File: config.mk
export PLATFORM = asap7
export DESIGN_NAME = div_monitor
export DESIGN_NICKNAME = d
export VERILOG_FILES = /design/src/rtl/div_monitor.sv
export SDC_FILE = /design/constraint.sdc
export NUM_CORES = 1
export LEC_CHECK = 0
export BUFFER_PORTS_ARGS = -buffer_cell BUFx4_ASAP7_75t_R
export CORE_MARGIN = 1
export CORE_UTILIZATION = 36
export CORNER = TC
export DETAILED_ROUTE_END_ITERATION = 8
export GPL_TIMING_DRIVEN = 0
export PLACE_DENSITY = 0.56
export REMOVE_ABC_BUFFERS = 1
export SLEW_MARGIN = 20
export SYNTH_ARGS = -nofsm -noshare
export SYNTH_HDL_FRONTEND = slang
export SYNTH_SLANG_ARGS = --single-unit
File: constraint.sdc
# times in ps, capacitances in fF
create_clock -name clk -period 586 [get_ports clk]
set_clock_uncertainty 15 [all_clocks]
set_input_delay 117.2 -clock clk [delete_from_list [all_inputs] [get_ports clk]]
set_output_delay 117.2 -clock clk [all_outputs]
set_load 1 [all_outputs]
File: src/rtl/div_monitor.sv
// Checks a 50%-duty divided clock: samples it on both clk edges and measures
// period / high time in half-cycles, flagging duty, period and stuck errors.
module div_monitor #(
    parameter int DIV        = 9,
    parameter int TOL        = 0,
    parameter int LOCK_COUNT = 4,
    parameter int CNT_W      = 8
) (
    input  logic             clk,
    input  logic             reset,
    input  logic             div_in,
    input  logic             enable,
    output logic             meas_valid,
    output logic [CNT_W-1:0] period_meas,
    output logic [CNT_W-1:0] high_meas,
    output logic             err_period,
    output logic             err_duty,
    output logic             err_stuck,
    output logic [7:0]       err_count,
    output logic             lock
);

    localparam int GW = $clog2(LOCK_COUNT + 1);
    localparam logic [CNT_W-1:0] PER_EXP   = CNT_W'(2 * DIV);
    localparam logic [CNT_W-1:0] HI_EXP    = CNT_W'(DIV);
    localparam logic [CNT_W-1:0] STUCK_LIM = CNT_W'(4 * DIV);
    localparam logic [CNT_W-1:0] TOL_C     = CNT_W'(TOL);
    localparam logic [GW-1:0]    LOCK_C    = GW'(LOCK_COUNT);

    typedef enum logic [1:0] {IDLE, ACQUIRE, MEASURE, LOCKED} state_t;

    state_t           state, state_nx;
    logic             s_p, s_n, prev;
    logic [CNT_W-1:0] per_cnt, hi_cnt, per_nx, hi_nx, close_per, close_hi;
    logic [GW-1:0]    good_cnt, good_nx;
    logic             rise_a, rise_b, close_win, stuck;
    logic             mv_nx, ep_nx, ed_nx, es_nx, lock_nx;
    logic [CNT_W-1:0] pm_nx, hm_nx;
    logic [7:0]       ec_nx, ec_inc;

    function automatic logic [CNT_W-1:0] sat_add(input logic [CNT_W-1:0] v,
                                                 input logic [1:0] d);
        logic [CNT_W:0] s;
        s = {1'b0, v} + {{(CNT_W-1){1'b0}}, d};
        return s[CNT_W] ? {CNT_W{1'b1}} : s[CNT_W-1:0];
    endfunction

    function automatic logic [CNT_W-1:0] absdiff(input logic [CNT_W-1:0] a,
                                                 input logic [CNT_W-1:0] b);
        return (a > b) ? (a - b) : (b - a);
    endfunction

    // Negedge half of the sample pair; consumed at the following posedge.
    always_ff @(negedge clk) begin
        if (!reset) s_n <= 1'b0;
        else        s_n <= div_in;
    end

    always_comb begin
        rise_a    = s_p & ~prev;
        rise_b    = s_n & ~s_p;
        state_nx  = state;
        per_nx    = per_cnt;
        hi_nx     = hi_cnt;
        good_nx   = good_cnt;
        close_win = 1'b0;
        close_per = per_cnt;
        close_hi  = hi_cnt;
        stuck     = 1'b0;
        mv_nx     = 1'b0;
        ep_nx     = 1'b0;
        ed_nx     = 1'b0;
        es_nx     = 1'b0;
        pm_nx     = period_meas;
        hm_nx     = high_meas;
        ec_inc    = (err_count == 8'hFF) ? err_count : err_count + 8'd1;
        ec_nx     = err_count;
        lock_nx   = lock;

        case (state)
            IDLE: begin
                per_nx  = '0;
                hi_nx   = '0;
                good_nx = '0;
                lock_nx = 1'b0;
                if (enable) state_nx = ACQUIRE;
            end
            ACQUIRE: begin
                per_nx = '0;
                hi_nx  = '0;
                if (rise_a) begin
                    per_nx   = CNT_W'(2);
                    hi_nx    = s_n ? CNT_W'(2) : CNT_W'(1);
                    state_nx = MEASURE;
                end else if (rise_b) begin
                    per_nx   = CNT_W'(1);
                    hi_nx    = CNT_W'(1);
                    state_nx = MEASURE;
                end
            end
            default: begin
                // The rising slot belongs to the new window, never the old one.
                if (rise_a) begin
                    close_win = 1'b1;
                    per_nx    = CNT_W'(2);
                    hi_nx     = s_n ? CNT_W'(2) : CNT_W'(1);
                end else if (rise_b) begin
                    close_win = 1'b1;
                    close_per = sat_add(per_cnt, 2'd1);
                    close_hi  = sat_add(hi_cnt, {1'b0, s_p});
                    per_nx    = CNT_W'(1);
                    hi_nx     = CNT_W'(1);
                end else begin
                    per_nx = sat_add(per_cnt, 2'd2);
                    hi_nx  = sat_add(hi_cnt, {1'b0, s_p} + {1'b0, s_n});
                    stuck  = (per_nx >= STUCK_LIM);
                end
            end
        endcase

        if (close_win) begin
            mv_nx = 1'b1;
            pm_nx = close_per;
            hm_nx = close_hi;
            ep_nx = absdiff(close_per, PER_EXP) > TOL_C;
            ed_nx = absdiff(close_hi, HI_EXP) > TOL_C;
            if (ep_nx || ed_nx) begin
                ec_nx    = ec_inc;
                good_nx  = '0;
                lock_nx  = 1'b0;
                state_nx = MEASURE;
            end else begin
                if (good_cnt != LOCK_C) good_nx = good_cnt + GW'(1);
                if (good_nx == LOCK_C) begin
                    lock_nx  = 1'b1;
                    state_nx = LOCKED;
                end
            end
        end

        if (stuck) begin
            es_nx    = 1'b1;
            ec_nx    = ec_inc;
            good_nx  = '0;
            lock_nx  = 1'b0;
            per_nx   = '0;
            hi_nx    = '0;
            state_nx = ACQUIRE;
        end

        // Disable wins over everything; measurement results stay visible.
        if (!enable) begin
            state_nx = IDLE;
            per_nx   = '0;
            hi_nx    = '0;
            good_nx  = '0;
            lock_nx  = 1'b0;
            mv_nx    = 1'b0;
            ep_nx    = 1'b0;
            ed_nx    = 1'b0;
            es_nx    = 1'b0;
            ec_nx    = err_count;
            pm_nx    = period_meas;
            hm_nx    = high_meas;
        end
    end

    always_ff @(posedge clk) begin
        if (!reset) begin
            s_p         <= 1'b0;
            prev        <= 1'b0;
            state       <= IDLE;
            per_cnt     <= '0;
            hi_cnt      <= '0;
            good_cnt    <= '0;
            meas_valid  <= 1'b0;
            period_meas <= '0;
            high_meas   <= '0;
            err_period  <= 1'b0;
            err_duty    <= 1'b0;
            err_stuck   <= 1'b0;
            err_count   <= '0;
            lock        <= 1'b0;
        end else begin
            s_p         <= div_in;
            prev        <= s_n;
            state       <= state_nx;
            per_cnt     <= per_nx;
            hi_cnt      <= hi_nx;
            good_cnt    <= good_nx;
            meas_valid  <= mv_nx;
            period_meas <= pm_nx;
            high_meas   <= hm_nx;
            err_period  <= ep_nx;
            err_duty    <= ed_nx;
            err_stuck   <= es_nx;
            err_count   <= ec_nx;
            lock        <= lock_nx;
        end
    end

endmodule

File: asap7_excerpts/config.mk
# From asap7/config.mk (excerpt)
# A value set with ?= is a default, which the design's own settings replace.
export DONT_USE_CELLS          = *x1p*_ASAP7* *xp*_ASAP7*
export DONT_USE_CELLS          += SDF* ICG*
export MIN_ROUTING_LAYER       ?= M2
export MIN_CLK_ROUTING_LAYER   ?= M4
export MAX_ROUTING_LAYER       ?= M7
File: asap7_excerpts/tech.lef
# From asap7/lef/asap7_tech_1x_201209.lef (excerpt)
LAYER M1
  TYPE ROUTING ;
  DIRECTION VERTICAL ;
  PITCH 0.036 ;
  WIDTH 0.018 ;
END M1
LAYER M2
  TYPE ROUTING ;
  DIRECTION HORIZONTAL ;
  WIDTH 0.018 ;
  PITCH 0.045 0.036 ;
END M2
LAYER M3
  TYPE ROUTING ;
  DIRECTION VERTICAL ;
  PITCH 0.036 ;
  WIDTH 0.018 ;
END M3
LAYER M4
  TYPE ROUTING ;
  DIRECTION HORIZONTAL ;
  PITCH 0.048 ;
  WIDTH 0.024 ;
END M4
LAYER M5
  TYPE ROUTING ;
  DIRECTION VERTICAL ;
  PITCH 0.048 ;
  WIDTH 0.024 ;
END M5
LAYER M6
  TYPE ROUTING ;
  DIRECTION HORIZONTAL ;
  PITCH 0.064 ;
  WIDTH 0.032 ;
END M6
LAYER M7
  TYPE ROUTING ;
  DIRECTION VERTICAL ;
  PITCH 0.064 ;
  WIDTH 0.032 ;
  TYPE ROUTING ;
  DIRECTION VERTICAL ;
END M7
# From asap7/lef/asap7sc7p5t_28_R_1x_220121a.lef (excerpt)
SITE asap7sc7p5t
  CLASS CORE ;
  SIZE 0.054 BY 0.270 ;
END asap7sc7p5t
File: asap7_excerpts/setRC.tcl
# From asap7/setRC.tcl (excerpt)
# kohm/um and fF/um, for estimates until the routed wires are extracted.
set_layer_rc -layer M2 -resistance 4.62311E-02 -capacitance 1.84542E-01
set_layer_rc -layer M3 -resistance 3.63251E-02 -capacitance 1.53955E-01
set_layer_rc -layer M4 -resistance 2.03083E-02 -capacitance 1.89434E-01
set_layer_rc -layer M5 -resistance 1.93005E-02 -capacitance 1.71593E-01
set_layer_rc -layer M6 -resistance 1.18619E-02 -capacitance 1.76146E-01
set_layer_rc -layer M7 -resistance 1.25311E-02 -capacitance 1.47030E-01
set_wire_rc -signal -resistance 3.23151E-02 -capacitance 1.73323E-01
set_wire_rc -clock -resistance 5.13971E-02 -capacitance 1.44549E-01
File: asap7_excerpts/cells.lib
/* Excerpt of the cell library that the flow read, with its values unchanged. It holds, for a
   selection of cell families, the type with the most instances after synthesis. The tables are
   samples, cut to their first index points. All files have the units and conditions of the first.
   Other cells, attributes and tables are omitted. */
/* asap7/lib/NLDM/asap7sc7p5t_AO_RVT_TT_nldm_211120.lib.gz */
library (asap7sc7p5t_AO_RVT_TT_nldm_211120) {
  delay_model : table_lookup;
  capacitive_load_unit (1,ff);
  leakage_power_unit : "1pW";
  time_unit : "1ps";
  voltage_unit : "1V";
  nom_temperature : 25;
  nom_voltage : 0.7;
  operating_conditions (PVT_0P7V_25C) {
    process : 1;
    temperature : 25;
    voltage : 0.7;
  }
  power_lut_template (power_template_7x7_x1) {
    variable_1 : input_transition_time;
    variable_2 : total_output_net_capacitance;
  }
  cell (AO21x1_ASAP7_75t_R) {
    area : 0.08748;
    leakage_power () {
      value : 121.333;
    }
    pin (Y) {
      direction : output;
      function : "(A1 * A2) + (B)";
      internal_power () {
        related_pin : "B";
        when : "(!A1 * !A2)";
        rise_power (power_template_7x7_x1) {
          index_1 ("5, 10");
          index_2 ("0.72, 1.44, 2.88");
          values ( \
            "0.101072, 0.105126, 0.108445", \
            "0.096912, 0.100737, 0.104178" \
          );
        }
      }
    }
    pin (A1) {
      direction : input;
      capacitance : 0.556025;
      rise_capacitance : 0.556025;
      fall_capacitance : 0.547479;
    }
    pin (A2) {
      direction : input;
      capacitance : 0.57002;
      rise_capacitance : 0.57002;
      fall_capacitance : 0.56961;
    }
    pin (B) {
      direction : input;
      capacitance : 0.570737;
      rise_capacitance : 0.56451;
      fall_capacitance : 0.570737;
    }
  }
}
/* asap7/lib/NLDM/asap7sc7p5t_INVBUF_RVT_TT_nldm_220122.lib.gz */
library (asap7sc7p5t_INVBUF_RVT_TT_nldm_211120) {
  cell (INVx1_ASAP7_75t_R) {
    area : 0.04374;
    leakage_power () {
      value : 51.1588;
    }
    pin (Y) {
      direction : output;
      function : "!A";
    }
    pin (A) {
      direction : input;
      capacitance : 0.619928;
      rise_capacitance : 0.619928;
      fall_capacitance : 0.619647;
    }
  }
}
/* asap7/lib/NLDM/asap7sc7p5t_OA_RVT_TT_nldm_211120.lib.gz */
library (asap7sc7p5t_OA_RVT_TT_nldm_211120) {
  cell (OA211x2_ASAP7_75t_R) {
    area : 0.11664;
    leakage_power () {
      value : 158.446;
    }
    pin (Y) {
      direction : output;
      function : "(A1 * B * C) + (A2 * B * C)";
    }
    pin (A1) {
      direction : input;
      capacitance : 0.488092;
      rise_capacitance : 0.483123;
      fall_capacitance : 0.488092;
    }
    pin (A2) {
      direction : input;
      capacitance : 0.516908;
      rise_capacitance : 0.516651;
      fall_capacitance : 0.516908;
    }
    pin (B) {
      direction : input;
      capacitance : 0.393812;
      rise_capacitance : 0.393812;
      fall_capacitance : 0.387549;
    }
    pin (C) {
      direction : input;
      capacitance : 0.404454;
      rise_capacitance : 0.404454;
      fall_capacitance : 0.395856;
    }
  }
}
/* asap7/lib/NLDM/asap7sc7p5t_SEQ_RVT_TT_nldm_220123.lib */
library (asap7sc7p5t_SEQ_RVT_TT_nldm_220123) {
  power_lut_template (passive_power_template_7x1) {
    variable_1 : input_transition_time;
  }
  cell (DFFHQNx1_ASAP7_75t_R) {
    area : 0.2916;
    leakage_power () {
      value : 229.737;
    }
    pin (QN) {
      direction : output;
      function : "IQN";
    }
    pin (CLK) {
      direction : input;
      capacitance : 0.474736;
      rise_capacitance : 0.474467;
      fall_capacitance : 0.474736;
      internal_power () {
        when : "(!D * !QN)";
        fall_power (passive_power_template_7x1) {
          index_1 ("5, 10");
          values ( \
            "0.573837, 0.570405" \
          );
        }
      }
    }
    pin (D) {
      direction : input;
      capacitance : 0.558822;
      rise_capacitance : 0.558822;
      fall_capacitance : 0.555706;
    }
    ff (IQN,IQNN) {
      clocked_on : "CLK";
      next_state : "!D";
    }
  }
}
* Word level (Yosys, flattened, before mapping)
Index checks and enable logic that the tools add are counted.
W data, S select, Z words.
** Storage, ports and cells
- Register bits after elaboration :: 53
- Input port bits :: 4
- Output and inout bits :: 29
** Operators by class
- $add $sub $neg :: 11
- $lt $le $gt $ge :: 5
- Equal/unequal tests :: 4
- Mux-type cells :: 52
- Bitwise gates (word level) :: 6
- Reduce and logical (&&, ||, !) cells :: 10
** Operators by type and width (number)
- $mux W8 :: 20
- $pmux W8 S2 :: 2
- $mux W3 :: 6
- $gt A8 B1 Y1 const B :: 2
- $mux W2 :: 8
- $mux W1 :: 15
- $add A8 B1 Y9 :: 1
- $add A8 B1 Y9 const B :: 1
- $add A8 B2 Y9 :: 1
- $add A8 B2 Y9 const B :: 1
- $add A8 B1 Y8 const B :: 1
- $eq A8 B8 Y1 const B :: 1
- $ge A8 B6 Y1 const B :: 1
- $gt A8 B4 Y1 const B :: 1
- $gt A8 B5 Y1 const B :: 1
- $sub A4 B8 Y8 const A :: 1
- $sub A5 B8 Y8 const A :: 1
- $sub A8 B4 Y8 const B :: 1
- $sub A8 B5 Y8 const B :: 1
- $reduce_and A3 Y1 :: 2
- $not A1 Y1 :: 4
- $pmux W2 S2 :: 1
- $reduce_and A2 Y1 :: 2
- $reduce_bool A2 Y1 :: 2
- other kinds (10) :: 11

* Depth between registers and ports, before layout
- Depth in word-level cells :: 16
- Depth in mapped cells :: 9
- Mapped depth without buffers :: 8

* Cells and area after synthesis, for the excerpt's cell types
** Instances and area
- INVx1 :: number 56, total area 2.449 µm²
- DFFHQNx1 :: number 52, total area 15.163 µm²
- AO21x1 :: number 31, total area 2.712 µm²
- OA211x2 :: number 21, total area 2.449 µm²
- other types (34) :: number 168, total area 17.452 µm²
- total :: number 328, total area 40.226 µm²

==> metrics.log <==
[metrics] average detailed-routed wire length per instance: 1.71 µm
[metrics] number of hold buffers added after cts: 0
[metrics] maximum level of the CTS H-tree: 2
[metrics] DRC violation total after the first TritonRoute iteration: 68
[metrics] worst slew margin relative to its limit: 68.7%
[metrics] clock network latency to the later pin of the worst-skew pair: 60 ps
[metrics] fraction of layout cells with a size suffix above 1: 40.2%
[metrics] peak supply drop: 1.69 mV
[metrics] Inserted Diodes: 0
[metrics] leakage component of the power: 51.3 nW
[metrics] initial core utilization: 37.2%
[metrics] TritonCTS clock tree: done
[metrics] Data arrival, critical path: 655 ps
[metrics] routed wire length: 775 µm
[metrics] number of max-slew violations in the final report: 0
[metrics] Post-Place Worst Slack: -109 ps
[metrics] last weighted congestion value of the routability-driven placer: 0.525
[metrics] slowest cell delay on critical path: 81 ps
[metrics] Die Span X: 12.6 µm
[metrics] least setup slack across all paths after layout: -39.3 ps
[metrics] standard-cell rows: 38
[metrics] floorplan die height: 12.6 µm
[metrics] type of the worst min-delay path: reg -> reg
[metrics] Util after Layout: 44.5%
[metrics] fraction of the yosys area taken by sequential cells: 38.4%
[metrics] maximum number of pins on one net before global-route repair: 29
[metrics] Area growth syn-to-layout: 19.5%
[metrics] number of unique standard cell types used by synthesis: 38
[metrics] combined flip-flop and latch cell area: 15.5 µm²
[metrics] sum of buffers and inverters on the critical path: 1
[metrics] number of vias per cell: 6.38
[metrics] Fin. Hold Viols: 0
[metrics] worst endpoint required time: 616 ps
[metrics] via total after detailed routing: 2,882
[metrics] layout filler cell count: 567
[metrics] Core ar.: 108 µm²
[metrics] first-pass GRT wire length: 1250 µm
[metrics] quantity of I/O buffers inserted on ports: 32
[metrics] CTS Root Cell: BUFx2
[metrics] max-capacitance violation count: 0
[metrics] full die area: 158 µm²
[metrics] Final Setup Violations: 24
[metrics] highest-delay cell along the critical path: DFFLQNx2
[metrics] vias in the first global route: 2,667
[metrics] CP endpoint kind: register
[metrics] total global routing overflow: 0
[metrics] total power per unit cell area: 3730 nW/µm²
[metrics] post-route antenna net violation count: 0
[metrics] number of remaining DRC errors: 0
[metrics] I/O Pins: 33
[metrics] Warnings, synthesis: 1
[metrics] GRT Util Overall: 5.98%
[metrics] HPWL after DPL: 516 µm
[metrics] netlist area before placement: 40.2 µm²
[metrics] kind of start point of the critical path: register
[metrics] RSZ-0062 raised after global routing: true
[metrics] sinks on the clock net: 53
[metrics] Synth Flop Type: DFFHQNx1
[metrics] ordered cell list for the critical path: BUFx6f > OR4x1 > OA211x2 > OA21x2 > AO21x2 > OR3x1 > AOI21x1
[metrics] transition at the pin with the smallest max-transition slack: 100 ps
[metrics] number of storage elements in the synthesis netlist: 53
[metrics] Crit Path Max Fanout: 7
[metrics] post-synthesis instance total: 328
[metrics] average size of a mapped cell: 0.123 µm²
[metrics] detailed-router iteration count before antenna repair: 3
[metrics] clock transition at the registers of the reported paths: 46 ps
[metrics] share of synthesized registers carrying an async set or reset: 0%
[metrics] family with the most delay on the worst path: compound AO/OA/AOI/OAI gates
[metrics] number of buffers between clock root and the deepest sink: 2
[metrics] area taken by multi-input logic gates: 21.6 µm²
[metrics] worst setup path category: reg -> reg
[metrics] violated checks: negative setup slack
[metrics] net total in the final layout: 380
[metrics] number of CTS-inserted buffers: 5
[metrics] result of the run: finished, violations left
-- worst paths after layout --
check / start / end / slack (ps) / cells after the start
max reg2reg: s_n / err_count[5] / -39 / 7
min reg2reg: err_count[5] / err_count[5] / 55 / 3
min: err_count[5] / err_count[5] / 55 / 3
max: s_n / err_count[5] / -39 / 7
-- sequential cells by signal (all words and copies together) (netlist names), 2 cells and up --
signal and cells:
per_cnt 8, err_count 8, state 2, high_meas 8, hi_cnt 8, period_meas 8, good_cnt 3
-- layer usage --
| layer | vias to the layer above | global-route usage (%) | routed length [µm] |
|---|---|---|---|
| M1 | 1197 | - | - |
| M2 | 1548 | 13.8 | 323 |
| M3 | 108 | 11.7 | 380 |
| M4 | 29 | 1.48 | 44 |
| M5 | 0 | 2.24 | 26 |
| M6 | 0 | 0 | 0 |
| M7 | - | 0 | 0 |
-- area by class of cell --
type	count	area share (%)
Multi-Input combinational cell	202	44.9
Tie cell	2	0.182
Sequential cell	53	32.2
Inverter	58	5.43
Timing Repair Buffer	53	11.0
Tap cell	76	4.61
Clock buffer	8	1.76
-- cells in the mapped netlist, drive strengths merged, types with 10 or more instances --
cell type | count | share of area (%)
OA211 | 21 | 6.1
OA21 | 21 | 5.3
AO21 | 32 | 7.0
OR3 | 13 | 2.8
NOR2 | 13 | 2.8
OAI21 | 10 | 2.9
AND2 | 12 | 2.6
INV | 58 | 6.4
DFFHQN | 52 | 38
AND3 | 17 | 3.7
BUF | 16 | 3.4
NAND2 | 11 | 2.4
-- cells by family (layout without fill, tap and decap cells) --
logic type,after synthesis,after routing,share of synthesized area [%]
buf+inv,74,119,9.86
compound gates,99,100,26.4
fa+ha+maj,1,1,0.507
other cells,1,2,0.109
flops,53,53,38.4
xor+xnor,10,10,3.99
simple gates,90,91,20.7
-- power breakdown --
| group | switching, mW | internal, mW | total, mW |
|---|---|---|---|
| clock | 0.0330 | 0.0247 | 0.0577 |
| combinational | 0.00710 | 0.00591 | 0.0131 |
| sequential | 0.00154 | 0.107 | 0.109 |
-- metrics by stage --
stage / TNS, ps / hold WS [ps] / instances / power (mW) / instance area, µm²
after floorplan: -1148 / 53.4 / 313 / 0.120 / 38.9
after global placement: -3050 / 54.6 / 421 / 0.124 / 44.4
after detailed placement: -3056 / 55.5 / 421 / 0.124 / 44.4
after CTS: -471 / 55.5 / 446 / 0.180 / 47.4
after global routing: -684 / 58.0 / 452 / 0.185 / 48.1
final: -538 / 54.7 / 452 / 0.179 / 48.1
-- worst reg2reg max path: stages (launching register included) --
cell      delay, ps
DFFLQNx2         81
BUFx6f           27
OR4x1            41
OA211x2          34
OA21x2           35
AO21x2           41
OR3x1            34
AOI21x1          12
-- layout by cell type, fill, tap and decap left out, drive strengths merged --
master  synthesis  routed
NOR3            1       1
NAND2          11      11
OA21           21      21
DFFHQN         52      52
AO22            1       1
AND5            1       1
INV            58      58
AOI22           1       1
OR3            13      13
NOR2           13      13
TIELO           1       2
FA              1       1
AO221           2       2
BUF            16      61
OAI21          10      10
AND4            4       4
OR2             9       9
XNOR2           9       9
AOI211          1       1
OA211          21      21
XOR2            1       1
DFFLQN          1       1
AO31            1       1
OR4             8       8
AND2           12      12
AND3           17      18
AOI21           5       5
OR5             1       1
AO32            3       3
OAI22           1       1
AO21           32      33
-- timing repair --
action	CTS	global route
resized for setup	16	0
endpoints found under the setup margin	44	30
gates cloned	2	0
pin swaps	22	4
setup buffers	15	6
Note: power is estimated with default switching activity, not from simulation.
